File: src/rtl/imm_gen_pipe.sv
// rtl/imm_gen_pipe.sv - pipelined RISC-V immediate generator with skid-buffered valid/ready
module imm_gen_pipe #(
    parameter int XLEN = 32
) (
    input  logic            clk,
    input  logic            rst_n,
    input  logic            flush,
    input  logic            in_valid,
    output logic            in_ready,
    input  logic [31:0]     in_instr,
    input  logic [XLEN-1:0] in_pc,
    output logic            out_valid,
    input  logic            out_ready,
    output logic [XLEN-1:0] out_imm,
    output logic [2:0]      out_fmt,
    output logic [XLEN-1:0] out_target,
    output logic            out_illegal
);

    localparam logic [2:0] FMT_NONE  = 3'd0;
    localparam logic [2:0] FMT_I     = 3'd1;
    localparam logic [2:0] FMT_S     = 3'd2;
    localparam logic [2:0] FMT_B     = 3'd3;
    localparam logic [2:0] FMT_U     = 3'd4;
    localparam logic [2:0] FMT_J     = 3'd5;
    localparam logic [2:0] FMT_SHAMT = 3'd6;
    localparam logic [2:0] FMT_R     = 3'd7;

    localparam logic [6:0] OP_LOAD   = 7'b0000011;
    localparam logic [6:0] OP_JALR   = 7'b1100111;
    localparam logic [6:0] OP_IMM    = 7'b0010011;
    localparam logic [6:0] OP_STORE  = 7'b0100011;
    localparam logic [6:0] OP_BRANCH = 7'b1100011;
    localparam logic [6:0] OP_LUI    = 7'b0110111;
    localparam logic [6:0] OP_AUIPC  = 7'b0010111;
    localparam logic [6:0] OP_JAL    = 7'b1101111;
    localparam logic [6:0] OP_OP     = 7'b0110011;

    // Raw immediate fields, declared signed so the size casts below sign-extend.
    logic signed [11:0] i_field;
    logic signed [11:0] s_field;
    logic signed [12:0] b_field;
    logic signed [20:0] j_field;
    logic signed [31:0] u_field;
    logic        [5:0]  shamt;

    assign i_field = in_instr[31:20];
    assign s_field = {in_instr[31:25], in_instr[11:7]};
    assign b_field = {in_instr[31], in_instr[7], in_instr[30:25], in_instr[11:8], 1'b0};
    assign j_field = {in_instr[31], in_instr[19:12], in_instr[20], in_instr[30:21], 1'b0};
    assign u_field = {in_instr[31:12], 12'b0};
    // RV32 shifts are 5 bits wide; bit 25 belongs to the shamt only on RV64.
    assign shamt   = (XLEN == 64) ? in_instr[25:20] : {1'b0, in_instr[24:20]};

    logic [XLEN-1:0] dec_imm;
    logic [XLEN-1:0] dec_target;
    logic [2:0]      dec_fmt;
    logic            dec_illegal;
    logic            dec_pc_rel;

    // Decode the incoming instruction into immediate, format, target and illegal flag.
    always_comb begin
        dec_imm     = '0;
        dec_fmt     = FMT_NONE;
        dec_illegal = 1'b0;
        dec_pc_rel  = 1'b0;
        case (in_instr[6:0])
            OP_LOAD, OP_JALR: begin
                dec_fmt = FMT_I;
                dec_imm = XLEN'(i_field);
            end
            OP_IMM: begin
                if (in_instr[13:12] == 2'b01) begin
                    dec_fmt = FMT_SHAMT;
                    dec_imm = XLEN'(shamt);
                end else begin
                    dec_fmt = FMT_I;
                    dec_imm = XLEN'(i_field);
                end
            end
            OP_STORE: begin
                dec_fmt = FMT_S;
                dec_imm = XLEN'(s_field);
            end
            OP_BRANCH: begin
                dec_fmt    = FMT_B;
                dec_imm    = XLEN'(b_field);
                dec_pc_rel = 1'b1;
            end
            OP_LUI: begin
                dec_fmt = FMT_U;
                dec_imm = XLEN'(u_field);
            end
            OP_AUIPC: begin
                dec_fmt    = FMT_U;
                dec_imm    = XLEN'(u_field);
                dec_pc_rel = 1'b1;
            end
            OP_JAL: begin
                dec_fmt    = FMT_J;
                dec_imm    = XLEN'(j_field);
                dec_pc_rel = 1'b1;
            end
            OP_OP: begin
                dec_fmt = FMT_R;
            end
            default: begin
                dec_illegal = 1'b1;
            end
        endcase
        dec_target = dec_pc_rel ? (in_pc + dec_imm) : '0;
    end

    logic            skid_valid;
    logic [XLEN-1:0] skid_imm;
    logic [XLEN-1:0] skid_target;
    logic [2:0]      skid_fmt;
    logic            skid_illegal;

    logic in_fire;
    logic out_fire;
    logic out_load;

    // Ready depends only on registered state, so out_ready never reaches in_ready.
    assign in_ready = rst_n && !skid_valid;
    assign in_fire  = in_valid && in_ready;
    assign out_fire = out_valid && out_ready;
    assign out_load = !out_valid || out_fire;

    // Output register and skid entry; the skid entry always refills the output first.
    always_ff @(posedge clk) begin
        if (!rst_n) begin
            out_valid    <= 1'b0;
            out_imm      <= '0;
            out_fmt      <= FMT_NONE;
            out_target   <= '0;
            out_illegal  <= 1'b0;
            skid_valid   <= 1'b0;
            skid_imm     <= '0;
            skid_fmt     <= FMT_NONE;
            skid_target  <= '0;
            skid_illegal <= 1'b0;
        end else if (flush) begin
            out_valid  <= 1'b0;
            skid_valid <= 1'b0;
        end else if (out_load) begin
            if (skid_valid) begin
                out_valid   <= 1'b1;
                out_imm     <= skid_imm;
                out_fmt     <= skid_fmt;
                out_target  <= skid_target;
                out_illegal <= skid_illegal;
                skid_valid  <= 1'b0;
            end else if (in_fire) begin
                out_valid   <= 1'b1;
                out_imm     <= dec_imm;
                out_fmt     <= dec_fmt;
                out_target  <= dec_target;
                out_illegal <= dec_illegal;
            end else begin
                out_valid <= 1'b0;
            end
        end else if (in_fire) begin
            skid_valid   <= 1'b1;
            skid_imm     <= dec_imm;
            skid_fmt     <= dec_fmt;
            skid_target  <= dec_target;
            skid_illegal <= dec_illegal;
        end
    end

endmodule

File: config.mk
export PLATFORM = asap7
export DESIGN_NAME = imm_gen_pipe
export DESIGN_NICKNAME = d
export VERILOG_FILES = /design/src/rtl/imm_gen_pipe.sv
export SDC_FILE = /design/constraint.sdc
export NUM_CORES = 1
export LEC_CHECK = 0
export BUFFER_PORTS_ARGS = -buffer_cell BUFx4_ASAP7_75t_R
export CELL_PAD_IN_SITES_DETAIL_PLACEMENT = 0
export CELL_PAD_IN_SITES_GLOBAL_PLACEMENT = 1
export CORE_MARGIN = 1.5
export CORE_UTILIZATION = 30
export CORNER = WC
export CTS_CLUSTER_SIZE = 10
export DETAILED_ROUTE_END_ITERATION = 12
export GPL_ROUTABILITY_DRIVEN = 1
export PLACE_DENSITY_LB_ADDON = 0.1
export SLEW_MARGIN = 10
export SYNTH_ARGS = -nofsm -noshare
export SYNTH_HDL_FRONTEND = slang
export SYNTH_SLANG_ARGS = --single-unit
File: constraint.sdc
# times in ps, capacitances in fF
create_clock -name clk -period 1020 [get_ports clk]
set_input_delay 102 -clock clk [delete_from_list [all_inputs] [get_ports clk]]
set_output_delay 102 -clock clk [all_outputs]
set_load 3 [all_outputs]
File: asap7_excerpts/config.mk
# From asap7/config.mk (excerpt)
# A value set with ?= is a default, which the design's own settings replace.
export DONT_USE_CELLS          = *x1p*_ASAP7* *xp*_ASAP7*
export DONT_USE_CELLS          += SDF* ICG*
export MIN_ROUTING_LAYER       ?= M2
export MIN_CLK_ROUTING_LAYER   ?= M4
export MAX_ROUTING_LAYER       ?= M7
File: asap7_excerpts/tech.lef
# From asap7/lef/asap7_tech_1x_201209.lef (excerpt)
LAYER M1
  TYPE ROUTING ;
  DIRECTION VERTICAL ;
  PITCH 0.036 ;
  WIDTH 0.018 ;
END M1
LAYER M2
  TYPE ROUTING ;
  DIRECTION HORIZONTAL ;
  WIDTH 0.018 ;
  PITCH 0.045 0.036 ;
END M2
LAYER M3
  TYPE ROUTING ;
  DIRECTION VERTICAL ;
  PITCH 0.036 ;
  WIDTH 0.018 ;
END M3
LAYER M4
  TYPE ROUTING ;
  DIRECTION HORIZONTAL ;
  PITCH 0.048 ;
  WIDTH 0.024 ;
END M4
LAYER M5
  TYPE ROUTING ;
  DIRECTION VERTICAL ;
  PITCH 0.048 ;
  WIDTH 0.024 ;
END M5
LAYER M6
  TYPE ROUTING ;
  DIRECTION HORIZONTAL ;
  PITCH 0.064 ;
  WIDTH 0.032 ;
END M6
LAYER M7
  TYPE ROUTING ;
  DIRECTION VERTICAL ;
  PITCH 0.064 ;
  WIDTH 0.032 ;
  TYPE ROUTING ;
  DIRECTION VERTICAL ;
END M7
# From asap7/lef/asap7sc7p5t_28_R_1x_220121a.lef (excerpt)
SITE asap7sc7p5t
  CLASS CORE ;
  SIZE 0.054 BY 0.270 ;
END asap7sc7p5t
File: asap7_excerpts/setRC.tcl
# From asap7/setRC.tcl (excerpt)
# kohm/um and fF/um, for estimates until the routed wires are extracted.
set_layer_rc -layer M2 -resistance 4.62311E-02 -capacitance 1.84542E-01
set_layer_rc -layer M3 -resistance 3.63251E-02 -capacitance 1.53955E-01
set_layer_rc -layer M4 -resistance 2.03083E-02 -capacitance 1.89434E-01
set_layer_rc -layer M5 -resistance 1.93005E-02 -capacitance 1.71593E-01
set_layer_rc -layer M6 -resistance 1.18619E-02 -capacitance 1.76146E-01
set_layer_rc -layer M7 -resistance 1.25311E-02 -capacitance 1.47030E-01
set_wire_rc -signal -resistance 3.23151E-02 -capacitance 1.73323E-01
set_wire_rc -clock -resistance 5.13971E-02 -capacitance 1.44549E-01
File: asap7_excerpts/cells.lib
/* An excerpt, not the whole library; the values are those that the flow read. It holds, for a
   selection of cell families, the type with the most instances after synthesis of the first run.
   Some cells of the worst setup path after layout of the first run are included. Delay tables are
   given for some arcs of that path. Further tables are examples, with their first few index points
   only. All files have the units and conditions of the first. Other cells, attributes and tables
   are omitted. */
/* asap7/lib/NLDM/asap7sc7p5t_INVBUF_RVT_SS_nldm_220122.lib.gz */
library (asap7sc7p5t_INVBUF_RVT_SS_nldm_211120) {
  delay_model : table_lookup;
  capacitive_load_unit (1,ff);
  leakage_power_unit : "1pW";
  time_unit : "1ps";
  voltage_unit : "1V";
  input_threshold_pct_fall : 50;
  input_threshold_pct_rise : 50;
  nom_temperature : 100;
  nom_voltage : 0.63;
  output_threshold_pct_fall : 50;
  output_threshold_pct_rise : 50;
  slew_lower_threshold_pct_fall : 10;
  slew_lower_threshold_pct_rise : 10;
  slew_upper_threshold_pct_fall : 90;
  slew_upper_threshold_pct_rise : 90;
  operating_conditions (PVT_0P63V_100C) {
    process : 1;
    temperature : 100;
    voltage : 0.63;
  }
  lu_table_template (delay_template_7x7_x1) {
    variable_1 : input_net_transition;
    variable_2 : total_output_net_capacitance;
  }
  cell (BUFx2_ASAP7_75t_R) {
    area : 0.0729;
    leakage_power () {
      value : 1885.9;
    }
    pin (Y) {
      direction : output;
      function : "A";
    }
    pin (A) {
      direction : input;
      capacitance : 0.5065;
      rise_capacitance : 0.5065;
      fall_capacitance : 0.506375;
    }
  }
  cell (BUFx4_ASAP7_75t_R) {
    area : 0.10206;
    pin (Y) {
      direction : output;
      function : "A";
      timing () {
        related_pin : "A";
        timing_sense : positive_unate;
        timing_type : combinational;
        cell_rise (delay_template_7x7_x1) {
          index_1 ("5, 10, 20, 40, 80, 160, 320");
          index_2 ("2.88, 5.76, 11.52, 23.04, 46.08, 92.16, 184.32");
          values ( \
            "33.5128, 39.4729, 49.7849, 68.8996, 106.243, 180.491, 328.688", \
            "35.2431, 41.2353, 51.5408, 70.6716, 108.036, 182.248, 330.449", \
            "38.878, 44.8562, 55.1494, 74.2905, 111.627, 185.888, 334.085", \
            "46.5593, 52.5005, 62.7893, 81.939, 119.336, 193.587, 341.807", \
            "59.8078, 65.8752, 76.1721, 95.2065, 132.663, 206.858, 355.043", \
            "78.3359, 84.8688, 95.4042, 114.652, 151.977, 226.092, 374.238", \
            "103.817, 111.04, 122.401, 141.885, 179.146, 253.25, 400.913" \
          );
        }
      }
    }
    pin (A) {
      direction : input;
      capacitance : 0.511385;
      rise_capacitance : 0.511385;
      fall_capacitance : 0.510635;
    }
  }
}
/* asap7/lib/NLDM/asap7sc7p5t_OA_RVT_SS_nldm_211120.lib.gz */
library (asap7sc7p5t_OA_RVT_SS_nldm_211120) {
  power_lut_template (power_template_7x7_x1) {
    variable_1 : input_transition_time;
    variable_2 : total_output_net_capacitance;
  }
  cell (OA211x2_ASAP7_75t_R) {
    area : 0.11664;
    leakage_power () {
      value : 2244.72;
    }
    pin (Y) {
      direction : output;
      function : "(A1 * B * C) + (A2 * B * C)";
      internal_power () {
        related_pin : "C";
        when : "(!A1 * A2 * B)";
        rise_power (power_template_7x7_x1) {
          index_1 ("5, 10, 20");
          index_2 ("1.44, 2.88, 5.76");
          values ( \
            "0.144204, 0.147983, 0.153356", \
            "0.143526, 0.147316, 0.152739", \
            "0.142332, 0.146423, 0.15177" \
          );
        }
      }
    }
    pin (A1) {
      direction : input;
      capacitance : 0.452518;
      rise_capacitance : 0.450054;
      fall_capacitance : 0.452518;
    }
    pin (A2) {
      direction : input;
      capacitance : 0.481403;
      rise_capacitance : 0.481403;
      fall_capacitance : 0.480953;
    }
    pin (B) {
      direction : input;
      capacitance : 0.364942;
      rise_capacitance : 0.364942;
      fall_capacitance : 0.359935;
    }
    pin (C) {
      direction : input;
      capacitance : 0.375156;
      rise_capacitance : 0.375156;
      fall_capacitance : 0.368269;
    }
  }
}
/* asap7/lib/NLDM/asap7sc7p5t_SEQ_RVT_SS_nldm_220123.lib */
library (asap7sc7p5t_SEQ_RVT_SS_nldm_220123) {
  power_lut_template (passive_power_template_7x1) {
    variable_1 : input_transition_time;
  }
  cell (DFFHQNx1_ASAP7_75t_R) {
    area : 0.2916;
    leakage_power () {
      value : 3148.24;
    }
    pin (QN) {
      direction : output;
      function : "IQN";
    }
    pin (CLK) {
      direction : input;
      capacitance : 0.446638;
      rise_capacitance : 0.446567;
      fall_capacitance : 0.446638;
      internal_power () {
        when : "(!D * !QN)";
        fall_power (passive_power_template_7x1) {
          index_1 ("5, 10");
          values ( \
            "0.451302, 0.449199" \
          );
        }
      }
    }
    pin (D) {
      direction : input;
      capacitance : 0.524726;
      rise_capacitance : 0.524726;
      fall_capacitance : 0.518657;
    }
    ff (IQN,IQNN) {
      clocked_on : "CLK";
      next_state : "!D";
    }
  }
}
/* asap7/lib/NLDM/asap7sc7p5t_SIMPLE_RVT_SS_nldm_211120.lib.gz */
library (asap7sc7p5t_SIMPLE_RVT_SS_nldm_211120) {
  lu_table_template (delay_template_7x7_x1) {
    variable_1 : input_net_transition;
    variable_2 : total_output_net_capacitance;
  }
  cell (AND4x1_ASAP7_75t_R) {
    area : 0.10206;
    pin (Y) {
      direction : output;
      function : "(A * B * C * D)";
      timing () {
        related_pin : "B";
        timing_sense : positive_unate;
        timing_type : combinational;
        cell_rise (delay_template_7x7_x1) {
          index_1 ("5, 10, 20, 40, 80, 160, 320");
          index_2 ("0.72, 1.44, 2.88, 5.76, 11.52, 23.04, 46.08");
          values ( \
            "41.2075, 47.7128, 58.716, 78.2764, 115.579, 189.352, 336.595", \
            "42.3584, 48.8892, 59.8913, 79.4636, 116.759, 190.543, 337.783", \
            "44.5637, 51.158, 62.1317, 81.7258, 119.025, 192.821, 340.045", \
            "49.3543, 55.7968, 66.75, 86.3224, 123.52, 197.304, 344.544", \
            "57.5649, 64.2542, 75.4826, 95.1994, 132.571, 206.376, 353.638", \
            "70.1957, 77.0123, 88.434, 108.48, 146.364, 220.27, 367.512", \
            "89.2526, 96.5832, 108.334, 128.777, 166.628, 241.102, 388.857" \
          );
        }
      }
    }
    pin (A) {
      direction : input;
      capacitance : 0.553061;
      rise_capacitance : 0.552403;
      fall_capacitance : 0.553061;
    }
    pin (B) {
      direction : input;
      capacitance : 0.510941;
      rise_capacitance : 0.510941;
      fall_capacitance : 0.502132;
    }
    pin (C) {
      direction : input;
      capacitance : 0.507309;
      rise_capacitance : 0.507309;
      fall_capacitance : 0.496968;
    }
    pin (D) {
      direction : input;
      capacitance : 0.526481;
      rise_capacitance : 0.526481;
      fall_capacitance : 0.514802;
    }
  }
  cell (NAND2x1_ASAP7_75t_R) {
    area : 0.08748;
    leakage_power () {
      value : 1019.9;
    }
    pin (Y) {
      direction : output;
      function : "(!A) + (!B)";
    }
    pin (A) {
      direction : input;
      capacitance : 0.924899;
      rise_capacitance : 0.924899;
      fall_capacitance : 0.89242;
    }
    pin (B) {
      direction : input;
      capacitance : 0.924444;
      rise_capacitance : 0.924352;
      fall_capacitance : 0.924444;
    }
  }
  cell (OR5x1_ASAP7_75t_R) {
    area : 0.11664;
    pin (Y) {
      direction : output;
      function : "(A) + (B) + (C) + (D) + (E)";
      timing () {
        related_pin : "C";
        timing_sense : positive_unate;
        timing_type : combinational;
        cell_fall (delay_template_7x7_x1) {
          index_1 ("5, 10, 20, 40, 80, 160, 320");
          index_2 ("0.72, 1.44, 2.88, 5.76, 11.52, 23.04, 46.08");
          values ( \
            "67.2311, 74.3255, 85.5181, 103.583, 134.48, 191.606, 303.324", \
            "68.2751, 75.3588, 86.5638, 104.606, 135.54, 192.641, 304.344", \
            "70.1291, 77.1945, 88.3659, 106.487, 137.389, 194.478, 306.2", \
            "73.5133, 80.5999, 91.7795, 109.844, 140.758, 197.896, 309.604", \
            "80.0134, 87.1486, 98.3086, 116.329, 147.309, 204.452, 316.158", \
            "89.2119, 96.6654, 108.36, 126.848, 158.507, 215.865, 327.598", \
            "103.04, 110.902, 123.088, 142.452, 174.522, 232.659, 344.902" \
          );
        }
      }
    }
    pin (A) {
      direction : input;
      capacitance : 0.483058;
      rise_capacitance : 0.483058;
      fall_capacitance : 0.480976;
    }
    pin (B) {
      direction : input;
      capacitance : 0.434739;
      rise_capacitance : 0.428503;
      fall_capacitance : 0.434739;
    }
    pin (C) {
      direction : input;
      capacitance : 0.433194;
      rise_capacitance : 0.425076;
      fall_capacitance : 0.433194;
    }
    pin (D) {
      direction : input;
      capacitance : 0.434474;
      rise_capacitance : 0.424912;
      fall_capacitance : 0.434474;
    }
    pin (E) {
      direction : input;
      capacitance : 0.47167;
      rise_capacitance : 0.461119;
      fall_capacitance : 0.47167;
    }
  }
}
Cells and area after synthesis of the first run, for the excerpt's cell types --
Instances and area:
- BUFx2 | number 152, area of all instances 11.081 µm²
- DFFHQNx1 | number 138, area of all instances 40.241 µm²
- OA211x2 | number 133, area of all instances 15.513 µm²
- NAND2x1 | number 123, area of all instances 10.760 µm²
- AND4x1 | number 16, area of all instances 1.633 µm²
- OR5x1 | number 6, area of all instances 0.700 µm²
- other types (44) | number 728, area of all instances 79.359 µm²
- all cells | number 1296, area of all instances 159.286 µm²

Cell delays on the worst setup path of the routed design of the first run --
Loads are pin plus wire capacitance. Wire resistance can move a delay away from a plain table lookup.
Start of the path: kind in2reg, input arrival 102.0 ps
Arcs:
- BUFx4 | pins A->Y, edge in and out rise->rise, wire delay to the input 0.0 ps, slew at the input 0.1 ps, fanout 12, load 8.62 fF, arc delay 41.9 ps, output arrival 143.9 ps
- INVx1 | pins A->Y, edge in and out rise->fall, wire delay to the input 2.7 ps, slew at the input 43.4 ps, fanout 4, load 2.38 fF, arc delay 29.8 ps, output arrival 176.5 ps
- OR5x1 | pins C->Y, edge in and out fall->fall, wire delay to the input 0.2 ps, slew at the input 33.9 ps, fanout 8, load 8.14 fF, arc delay 120.6 ps, output arrival 297.3 ps
- NAND2x2 | pins B->Y, edge in and out fall->rise, wire delay to the input 1.3 ps, slew at the input 105.3 ps, fanout 27, load 19.10 fF, arc delay 103.9 ps, output arrival 402.4 ps
- AND5x1 | pins E->Y, edge in and out rise->rise, wire delay to the input 6.9 ps, slew at the input 163.4 ps, fanout 1, load 0.49 fF, arc delay 77.1 ps, output arrival 486.4 ps
- OR5x1 | pins D->Y, edge in and out rise->rise, wire delay to the input 0.0 ps, slew at the input 24.2 ps, fanout 3, load 2.86 fF, arc delay 48.3 ps, output arrival 534.8 ps
- AND4x1 | pins B->Y, edge in and out rise->rise, wire delay to the input 0.6 ps, slew at the input 48.9 ps, fanout 3, load 1.77 fF, arc delay 60.1 ps, output arrival 595.5 ps
- AND5x1 | pins E->Y, edge in and out rise->rise, wire delay to the input 0.1 ps, slew at the input 39.3 ps, fanout 1, load 0.55 fF, arc delay 63.8 ps, output arrival 659.4 ps
- AO221x2 | pins B1->Y, edge in and out rise->rise, wire delay to the input 0.0 ps, slew at the input 22.8 ps, fanout 3, load 3.18 fF, arc delay 53.7 ps, output arrival 713.2 ps
- OA31x2 | pins A2->Y, edge in and out rise->rise, wire delay to the input 0.6 ps, slew at the input 36.2 ps, fanout 1, load 1.47 fF, arc delay 47.5 ps, output arrival 761.3 ps
- XNOR2x1 | pins B->Y, edge in and out rise->rise, wire delay to the input 0.1 ps, slew at the input 21.3 ps, fanout 2, load 1.30 fF, arc delay 34.6 ps, output arrival 795.9 ps
- AO221x1 | pins B1->Y, edge in and out rise->rise, wire delay to the input 0.1 ps, slew at the input 32.5 ps, fanout 1, load 0.47 fF, arc delay 40.2 ps, output arrival 836.2 ps
- OA211x2 | pins B->Y, edge in and out rise->rise, wire delay to the input 0.0 ps, slew at the input 22.4 ps, fanout 1, load 0.59 fF, arc delay 39.7 ps, output arrival 875.9 ps
End of the path: arrival 876.0 ps, data required time 1100.9 ps, slack 225.0 ps

==> impl_results.md, run 1 <==
* P&R area growth vs syn at 9.74%
* Comb power frac at 16.9%
* Endpoints failing setup at 0
* Reg power frac at 35.1%
* GPL Wtd Cong at 0.571
* Unrepaired setup endpoints after global routing: false
* Min-delay src: flush
* Post CTS Setup Buffer Count at 0
* Worst setup SP type: input pin
* Post-synthesis sequential area ratio at 25.3%
* Synth top area share at 25.3%
* Die Area at 678 µm²
* Largest net degree at the start of global routing at 85
* Sw frac at 26.4%
* M2 wire length at 2.20 mm
* Initial drt markers at 308
* Synthesis-stage register bit count at 138
* Global-route wire length before repair at 6.65 mm
* Dpl hpwl at 3.50 mm
* R2R Path Start: skid_valid$_SDFFE_PP0P_
* Worst-Margin Slew at 276 ps
* Pleak at 2410 nW
* Std cell rows at 84
* Total core area at 522 µm²
* Synth area leaders: DFFHQNx1, OA211x2, BUFx2
* WHS at 33.6 ps
* I/O pin total at 139
* DIE HEIGHT at 26.0 µm
* VDD IR max at 1290 µV
* Proportion of layout cells with a drive suffix above 1 at 43.8%
* Hold Crit Class: input pin to register
* Outcome: finished, final reports clean
* Worst Hold End: out_valid$_SDFFE_PP0P_
* Vias post-DR at 12100
* Post-place setup slack at 128 ps
* Cells after Synth at 1296
* # clock sinks at 138
* Drt first pass iters at 4
* Dpl cell area at 167 µm²
* Synthesized area at 159 µm²
* PD cells at 2180 nW/µm²
* Max Cap Violations at 0
* Fin. Hold Viols at 0
* GR Util All Layers at 8.04%
* Max Freq at 1.26 GHz
* Die width at 26.0 µm
* Clock root cell: BUFx8
* R2R Setup Slk at 410 ps
* # diodes at 0
* Hold-fix buffers at CTS at 0
* Int Pwr at 0.000279 W
* Slew HR at 13.7%
* FF-to-FF End: skid_target[19]$_SDFFE_PN0P_
* Cts bufs inserted at 17
* WL per Instance at 3.13 µm
* Worst reg2reg path depth at 5
* Post_cts resized at 0
* Initial core utilization at 30.5%
* Critical setup path kind: input pin to register
* CTS tree: built
* Required @ worst endpoint at 1101 ps
* Fin area at 175 µm²
* Setup TNS at 0 ps
* Nets at 1368
* Clk Latency, worst-skew pair at 118 ps
* Clock Power Share at 48.0%
* Post-route DRC at 0
* Total gr overflow at 0
* Avg Inst Size Synth at 0.123 µm²
* P_sw at 0.000101 W
* Synth warn at 1
* WL M4 at 298 µm
* ANT nets after route at 0
* Port bufs at 138
* Post-synth cell types at 50
* Synth Net Count at 1365
* # fillers at 2503
* DRT Wirelength at 4.63 mm
* Worst setup EP type: register
* Synth area leader: DFFHQNx1
* Crit path DAT at 876 ps
* Reg clk slew, reported paths at 19 ps
* Slew Viols, Final at 0
* Vias in the first global route at 10400
* Minimum clock period at 795 ps
* Worst Skew at 11.8 ps
* CP max FO at 27
* Fin crit share at 77.9%
* Setup WS post-layout at 225 ps
* Number of vias per cell at 8.16
* M3 WL at 2.04 mm
* Hold depth at 3
* Clock H-tree levels at 4
* Clock buffer depth at 2
## critical path: stages
cell and delay (ps):
BUFx4 42, INVx1 30, OR5x1 121, NAND2x2 104, AND5x1 77, OR5x1 48, AND4x1 60, AND5x1 64
AO221x2 54, OA31x2 48, XNOR2x1 35, AO221x1 40, OA211x2 40
## power by group through the flow
stage	Combinational (W)	Sequential, W	Clock [W]
5_1_grt	0.0000677	0.000134	0.000191
4_1_cts	0.0000649	0.000134	0.000186
3_5_place_dp	0.0000649	0.000138	0
2_1_floorplan	0.0000468	0.000137	0
3_3_place_gp	0.0000650	0.000138	0
6_report	0.0000645	0.000134	0.000183
## cell type report
class	count	area (µm²)	share of cell area [%]
Clock inverter	11	1.55	0.884
Multi-Input combinational cell	873	101	57.7
Timing Repair Buffer	155	15.5	8.86
Tap cell	168	4.90	2.80
Inverter	114	5.03	2.88
Clock buffer	21	6.74	3.85
Sequential cell	138	40.3	23.0
## through the flow
stage | power [W] | instances | utilization, %
6_report | 0.000382 | 1480 | 33.5
5_1_grt | 0.000393 | 1480 | 33.5
4_1_cts | 0.000385 | 1480 | 33.5
3_5_place_dp | 0.000203 | 1448 | 31.9
3_3_place_gp | 0.000203 | 1448 | 31.9
2_1_floorplan | 0.000184 | 1296 | -
## placed cells by master, fill, tap and decap left out, types with 14 or more instances in the layout
master | synthesis | final
BUFx4 | 0 | 138
DFFHQNx1 | 138 | 137
OA211x2 | 133 | 133
NAND2x1 | 123 | 123
INVx1 | 113 | 112
AO21x1 | 81 | 81
AND2x2 | 80 | 80
AOI211x1 | 52 | 52
AND3x1 | 46 | 46
OA21x2 | 40 | 40
AO221x1 | 27 | 27
XNOR2x2 | 23 | 23
OR2x2 | 22 | 22
OR3x1 | 20 | 20
NOR2x1 | 19 | 19
MAJx2 | 19 | 19
XOR2x2 | 18 | 18
OAI21x1 | 17 | 17
AND4x1 | 16 | 16
AO32x1 | 16 | 16
AOI21x1 | 16 | 16
BUFx16f | 0 | 16
OA31x2 | 14 | 14
## worst max path at each step
| stage | start | endpoint | slack (ps) | depth (start not counted) |
|---|---|---|---|---|
| global placement | in_instr[4] | out_target[30]$_SDFFE_PN0P_ | 128 | 12 |
| global route | in_instr[4] | out_target[31]$_SDFFE_PN0P_ | 215 | 13 |
| CTS | in_instr[4] | out_target[28]$_SDFFE_PN0P_ | 242 | 13 |
| floorplan | in_instr[2] | out_target[23]$_SDFFE_PN0P_ | 231 | 14 |
| detailed placement | in_instr[4] | out_target[30]$_SDFFE_PN0P_ | 128 | 13 |
| finish | in_instr[5] | out_target[30]$_SDFFE_PN0P_ | 225 | 13 |
## per-layer routing
layer / vias up / GRT usage (%) / share of wire, %
M5: 0 / 1.67 / 2.1
M2: 6838 / 21.2 / 47
M6: 0 / 0 / 0
M1: 4597 / - / -
M7: - / 0 / 0
M4: 90 / 2.10 / 6.4
M3: 558 / 14.4 / 44
## state kept, by name, summed over array words and instances, names as in the netlist
| signal | flops |
|---|---|
| out_valid | 1 |
| skid_illegal | 1 |
| out_target | 32 |
| skid_valid | 1 |
| out_illegal | 1 |
| skid_imm | 32 |
| out_imm | 32 |
| out_fmt | 3 |
| skid_fmt | 3 |
| skid_target | 32 |
## cell families after synthesis
kind of cell / count (synthesis) / synth area share [%]
buf+inv: 285 / 11.4
xor+xnor: 48 / 4.90
flops: 138 / 25.3
fa+ha+maj: 19 / 1.57
compound gates: 437 / 35.2
simple gates: 369 / 21.7
## Yosys cell counts, drive strengths merged
master,count
NAND2,124
OA31,14
AO211,8
OAI22,2
OA21,40
AO221,29
AO31,6
NOR3,1
AND3,48
AND4,16
AO22,7
OA33,2
AOI211,52
AOI22,4
OR5,8
DFFHQN,138
BUF,171
OA221,2
XNOR2,29
INV,114
NOR2,20
AOI21,16
XOR2,19
OR4,9
OR3,20
AND2,82
OR2,22
OAI21,17
MAJ,19
AO21,82
AO32,16
OA211,133
AND5,14
AOI221,4
NAND3,5
OA22,3
Power figures use the tool's default switching activity.
==> run 2, diff against run 1 <==
- ABC_AREA: unset -> 1
- clock period: 1020 -> 760 ps (I/O delays scaled with it)
==> run 2 against run 1 <==
Global-route usage grew 0.44 points. Synthesized cell count grew 23%. Combinational power increased by 44%. Count of clock-buffer cells in the layout up 2. Cell count up 33%. Setup slack worse by 120 ps. Wire length up 14%.
==> impl_results.md, run 2 <==
* Ys flop type: DFFHQNx1 (unchanged)
* PD cells at 2510 nW/µm² (was 2180 nW/µm²)
* Reg clk slew, reported paths at 20 ps (was 19 ps)
* Dpl hpwl at 4.27 mm (was 3.50 mm)
* Clock root cell: BUFx8 (unchanged)
* Vias post-DR at 13600 (was 12100)
* Nets at 1851 (was 1368)
* Synth warn at 1 (unchanged)
* Reg power frac at 33.1% (was 35.1%)
* Avg Inst Size Synth at 0.113 µm² (was 0.123 µm²)
* Clk Latency, worst-skew pair at 119 ps (was 118 ps)
* I/O pin total at 139 (unchanged)
* Worst setup SP type: input pin (unchanged)
* Fin crit share at 85.6%
* Dpl cell area at 202 µm² (was 167 µm²)
* Post-synth ARST share at 0% (unchanged)
* Outcome: finished, final reports clean (unchanged)
* Worst-Margin Slew at 255 ps (was 276 ps)
* Leading cell type in the layout, fill and taps excluded: INVx1 (was BUFx4)
* Drt first pass iters at 4 (unchanged)
* GPL Wtd Cong at 0.590 (was 0.571)
* CTS tree: built (unchanged)
* Hold-fix buffers at CTS at 2 (was 0)
* Initial core utilization at 30.2% (was 30.5%)
* # diodes at 0 (unchanged)
* Most frequent cells in the layout: INVx1, NAND2x1, OAI21x1 (was BUFx4, DFFHQNx1, OA211x2)
* Worst Skew at 10.7 ps (was 11.8 ps)
* Pleak at 2950 nW (was 2410 nW)
* DRT Wirelength at 5.26 mm (was 4.63 mm)
* Minimum clock period at 650 ps
* Sw frac at 27.2% (was 26.4%)
* Required @ worst endpoint at 842 ps (was 1101 ps)
* CP max FO at 6 (was 27)
* Vias in the first global route at 12800 (was 10400)
* ANT nets after route at 0 (unchanged)
* Setup WS post-layout at 110 ps (was 225 ps)
* Port bufs at 138 (unchanged)
* Die Area at 753 µm² (was 678 µm²)
* Synth area leader: DFFHQNx1 (unchanged)
* Fin. Hold Viols at 0 (unchanged)
* Total core area at 593 µm² (was 522 µm²)
* Top-count cell post-synth: INVx1 (was BUFx2)
* Commonest cells in the netlist: INVx1, NAND2x1, OAI21x1, AOI21x1, DFFHQNx1 (was BUFx2, DFFHQNx1, OA211x2, NAND2x1, INVx1)
* Synth top area share at 22.5% (was 25.3%)
* R2R Setup Slk at 240 ps (was 410 ps)
* Crit path DAT at 733 ps (was 876 ps)
* Largest net degree at the start of global routing at 80 (was 85)
* Initial drt markers at 157 (was 308)
* Worst setup EP type: register (unchanged)
* Finished Core Util at 35.7% (was 33.5%)
* Synth Net Count at 1659 (was 1365)
* Post-route DRC at 0 (unchanged)
* WL per Instance at 2.66 µm (was 3.13 µm)
* Post-synthesis sequential area ratio at 22.5% (was 25.3%)
* Cells after Synth at 1590 (was 1296)
* VDD IR max at 1100 µV (was 1290 µV)
* Setup TNS at 0 ps (unchanged)
* Unrepaired setup endpoints after global routing: false (unchanged)
* Fin area at 212 µm² (was 175 µm²)
* Hold Crit Class: input pin to register (unchanged)
* Total gr overflow at 0 (unchanged)
* GR Util All Layers at 8.49% (was 8.04%)
* Cts bufs inserted at 17 (unchanged)
* # clock sinks at 138 (unchanged)
* Post_cts resized at 0 (unchanged)
* Max Cap Violations at 0 (unchanged)
* Clock H-tree levels at 4 (unchanged)
* DIE HEIGHT at 27.4 µm (was 26.0 µm)
* Post-place setup slack at -11.5 ps (was 128 ps)
* Max Freq at 1.54 GHz
* Comb power frac at 17.5% (was 16.9%)
* Number of vias per cell at 6.89 (was 8.16)
* Global-route wire length before repair at 7.77 mm (was 6.65 mm)
* Clock buffer depth at 2 (unchanged)
* Post-synth cell types at 35 (was 50)
* Endpoints failing setup at 0 (unchanged)
* Die width at 27.4 µm (was 26.0 µm)
* WHS at 28.6 ps (was 33.6 ps)
* Slew HR at 20.5% (was 13.7%)
* Synth area leaders: DFFHQNx1, OAI21x1, AOI21x1 (was DFFHQNx1, OA211x2, BUFx2)
* Int Pwr at 0.000383 W (was 0.000279 W)
* Slew Viols, Final at 0 (unchanged)
* Synthesis-stage register bit count at 138 (unchanged)
* Proportion of layout cells with a drive suffix above 1 at 32.8% (was 43.8%)
* Synthesized area at 179 µm² (was 159 µm²)
* Clock Power Share at 49.4% (was 48.0%)
* Std cell rows at 90 (was 84)
* P_sw at 0.000144 W (was 0.000101 W)
* Critical setup path kind: input pin to register (unchanged)
* P&R area growth vs syn at 18.1% (was 9.74%)
* Post CTS Setup Buffer Count at 0 (unchanged)
run 2: cell types whose count changed after synthesis, moves of 48 or more:
cell	change
OA21x2	+48
NOR2x1	+114
AOI211x1	-48
NAND2x1	+51
INVx1	+159
AOI21x1	+155
OAI21x1	+155
AND2x2	-60
OA211x2	-82
run 2: logic make-up after synthesis:
group	after synthesis	synth area share [%]
and+or+nand+nor	447	26.7
AOI/OAI and AO/OA	582	36.4
adders and majority gates	1	0.0733
buffers and inverters	397	12.0
DFF	138	22.5
xor gates and xnor gates	25	2.25
run 2: worst paths after layout:
kind,start,endpoint,depth (start not counted)
worst max-delay path,in_instr[4],out_target[29]$_SDFFE_PN0P_,19
worst min register to register,out_imm[8]$_SDFFE_PN0P_,out_imm[8]$_SDFFE_PN0P_,1
worst max register to register,skid_valid$_SDFFE_PP0P_,out_imm[31]$_SDFFE_PN0P_,8
worst min-delay path,in_pc[0],skid_target[0]$_SDFFE_PN0P_,3
run 2: layout make-up:
class | instances | area [µm²]
inverter | 275 | 12.3
clock buffer | 23 | 7.38
timing repair buffer | 295 | 27.5
sequential | 138 | 40.3
tap | 180 | 5.25
fill | 3019 | 382
multi-input combinational | 1055 | 117
clock inverter | 9 | 1.62
run 2: power groups by stage:
stage,clock [W],sequential (W),combinational (W)
floorplan,0,0.000181,0.0000657
global placement,0,0.000181,0.0000933
detailed placement,0,0.000181,0.0000933
CTS,0.000267,0.000176,0.0000936
global route,0.000274,0.000175,0.0000978
finish,0.000262,0.000176,0.0000928
run 2: layer usage:
layer | track usage [%] | vias to the layer above | wire [µm]
M7 | 0 | - | 0
M6 | 0 | 2 | 0
M5 | 2.12 | 2 | 149
M4 | 2.48 | 108 | 276
M3 | 17.3 | 413 | 2610
M2 | 19.2 | 7603 | 2220
M1 | - | 5480 | -
run 2: metrics by stage:
| stage | power (W) | cells |
|---|---|---|
| CTS | 0.000537 | 1974 |
| detailed placement | 0.000274 | 1940 |
| finish | 0.000530 | 1975 |
| global placement | 0.000274 | 1940 |
| floorplan | 0.000246 | 1590 |
| global route | 0.000547 | 1975 |
run 2: critical path, cell delays in order:
cell	delay, ps
BUFx4	39
INVx3	28
NAND2x2	24
NOR2x1	38
NAND2x2	24
INVx1	61
OAI21x1	47
BUFx3	58
NAND3x1	36
NAND2x2	27
NAND2x1	44
NOR2x1	38
NAND2x1	41
NOR2x1	34
NAND2x1	29
NAND3x1	19
AOI21x1	24
OAI21x1	20
AOI21x1	19
==> run 3, diff against run 2 <==
- ABC_AREA: 1 -> unset
- RECOVER_POWER: unset -> 100
==> run 3 against run 2 <==
Clock skew up 0.97 ps. Maximum frequency decreased by 7.7%. Global-route usage shrank 0.34 points. Via count down 6.8%. Sequential power increased by 2%. Register-to-register slack lost 160 ps. Critical path depth decreased by 3. The run now ends with slew limit unresolved. Worst hold slack worse by 21 ps. Wire length is 11% lower. Cell count decreased by 17%.
==> impl_results.md, run 3 (synthesis results as in run 1) <==
* Std cell rows at 84 (was 90)
* Vias post-DR at 12700 (was 13600)
* Failing checks: slew limit
* CP Cell Sequence: BUFx4, AND2x2, AND5x1, AO22x1, BUFx2, BUFx2, OA31x2, XOR2x2, BUFx2, AOI21x1, OR3x1, AO221x2, AND2x2, XNOR2x1, AO221x1, OA211x2 (was BUFx4, INVx3, NAND2x2, NOR2x1, NAND2x2, INVx1, OAI21x1, BUFx3, NAND3x1, NAND2x2, NAND2x1, NOR2x1, NAND2x1, NOR2x1, NAND2x1, NAND3x1, AOI21x1, OAI21x1, AOI21x1)
* Number of vias per cell at 7.74 (was 6.89)
* CP max FO at 7 (was 6)
* DRT Wirelength at 4.67 mm (was 5.26 mm)
* Int Pwr at 0.000372 W (was 0.000383 W)
* Sw frac at 25.0% (was 27.2%)
* Slowest stage cell on the critical path: AND5x1 (was INVx1)
* Die Area at 678 µm² (was 753 µm²)
* Dpl hpwl at 3.66 mm (was 4.27 mm)
* Largest net degree at the start of global routing at 72 (was 80)
* R2R Path Start: skid_valid$_SDFFE_PP0P_ (unchanged)
* Comb power frac at 18.7% (was 17.5%)
* Outcome: finished, violations left (was finished, final reports clean)
* Min-delay src: flush (was in_pc[0])
* PD cells at 2690 nW/µm² (was 2510 nW/µm²)
* Slew HR at -49.9% (was 20.5%)
* Clock buffer depth at 2 (unchanged)
* Nets at 1529 (was 1851)
* Hold Crit Class: input pin to register (unchanged)
* # clock sinks at 138 (unchanged)
* Crit path DAT at 797 ps (was 733 ps)
* CP most frequent cell: BUFx2
* ANT nets after route at 0 (unchanged)
* # diodes at 0 (unchanged)
* Total core area at 522 µm² (was 593 µm²)
* Post-place setup slack at -18.3 ps (was -11.5 ps)
* Endpoints failing setup at 0 (unchanged)
* Leading cell type in the layout, fill and taps excluded: BUFx2 (was INVx1)
* Minimum clock period at 704 ps (was 650 ps)
* I/O pin total at 139 (unchanged)
* WL per Instance at 2.85 µm (was 2.66 µm)
* Max Cap Violations at 0 (unchanged)
* Cts bufs inserted at 17 (unchanged)
* Proportion of layout cells with a drive suffix above 1 at 49.7% (was 32.8%)
* Fin. Hold Viols at 0 (unchanged)
* Hold-fix buffers at CTS at 0 (was 2)
* Required @ worst endpoint at 853 ps (was 842 ps)
* Initial core utilization at 30.5% (was 30.2%)
* Reg power frac at 35.9% (was 33.1%)
* Drt first pass iters at 5 (was 4)
* Clock root cell: BUFx8 (unchanged)
* Max Freq at 1.42 GHz (was 1.54 GHz)
* Critical setup path kind: input pin to register (unchanged)
* Unrepaired setup endpoints after global routing: false (unchanged)
* Initial drt markers at 287 (was 157)
* Worst setup EP type: register (unchanged)
* Die width at 26.0 µm (was 27.4 µm)
* Slew Viols, Final at 141 (was 0)
* Max incr delay on CP at 65 ps (was 61 ps)
* Global-route wire length before repair at 6.80 mm (was 7.77 mm)
* Reg clk slew, reported paths at 18 ps (was 20 ps)
* Post-route DRC at 0 (unchanged)
* Dpl cell area at 179 µm² (was 202 µm²)
* Port bufs at 138 (unchanged)
* GPL Wtd Cong at 0.587 (was 0.590)
* Worst Skew at 11.7 ps (was 10.7 ps)
* Clk Latency, worst-skew pair at 117 ps (was 119 ps)
* VDD IR max at 1520 µV (was 1100 µV)
* Most frequent cells in the layout: BUFx2, BUFx4, DFFHQNx1 (was INVx1, NAND2x1, OAI21x1)
* Worst-Margin Slew at 480 ps (was 255 ps)
* P&R area growth vs syn at 16.6% (was 18.1%)
* Clock Power Share at 45.3% (was 49.4%)
* Clock H-tree levels at 4 (unchanged)
* Fin crit share at 92.7% (was 85.6%)
* Post CTS Setup Buffer Count at 0 (unchanged)
* CTS tree: built (unchanged)
* Total gr overflow at 0 (unchanged)
* Post_cts resized at 0 (unchanged)
* Setup WS post-layout at 55.6 ps (was 110 ps)
* Fin area at 186 µm² (was 212 µm²)
* GR Util All Layers at 8.15% (was 8.49%)
* DIE HEIGHT at 26.0 µm (was 27.4 µm)
* Critical path origin: in_instr[0] (was in_instr[4])
* Pleak at 2690 nW (was 2950 nW)
* Worst setup SP type: input pin (unchanged)
* P_sw at 0.000125 W (was 0.000144 W)
* Vias in the first global route at 11000 (was 12800)
-- run 3: path summary, 6_finish.rpt --
check                                                   end  slack, ps  depth (start not counted)
worst min register to register      out_imm[2]$_SDFFE_PN0P_         85                          1
worst max register to register     out_imm[27]$_SDFFE_PN0P_         80                          6
worst min-delay path                 out_valid$_SDFFE_PP0P_          7                          3
worst max-delay path            out_target[23]$_SDFFE_PN0P_         56                         16
-- run 3: cell type report --
class / count / area (µm²)
Multi-Input combinational cell: 873 / 100
Tap cell: 168 / 4.90
Inverter: 114 / 5.03
Clock buffer: 27 / 6.88
Clock inverter: 4 / 0.292
Sequential cell: 138 / 40.2
Timing Repair Buffer: 316 / 28.0
Fill cell: 2612 / 336
-- run 3: stage by stage --
stage	std cells	total power [W]	setup TNS, ps	util (%)	hold WS [ps]
3_3_place_gp	1609	0.000279	-89.2	34.4	85.6
2_1_floorplan	1296	0.000246	0	-	82.5
3_5_place_dp	1609	0.000279	-184	34.4	84.7
4_1_cts	1640	0.000505	0	35.7	1.71
5_1_grt	1640	0.000515	0	35.6	2.69
6_report	1640	0.000500	0	35.6	7.36
-- run 3: per-layer routing --
layer	share of wire (%)	vias up	track usage (%)	wire (µm)
M5	2.7	0	1.86	125
M1	-	4918	-	-
M3	42	591	14.0	1980
M7	0	-	0	0
M2	49	7083	22.0	2270
M4	6.4	97	2.12	298
M6	0	0	0	0
-- run 3: critical path, delay by kind of cell --
kind	cells	cell delay [ps]
xor+xnor	2	79
compound gates	6	284
simple gates	4	194
buf+inv	4	161
-- run 3: power by group through the flow --
stage,Clock [W],Sequential [W],Combinational (W)
after floorplan,0,0.000184,0.0000622
after global placement,0,0.000185,0.0000945
after detailed placement,0,0.000185,0.0000943
after CTS,0.000230,0.000180,0.0000944
after global routing,0.000237,0.000180,0.0000986
final,0.000227,0.000180,0.0000936
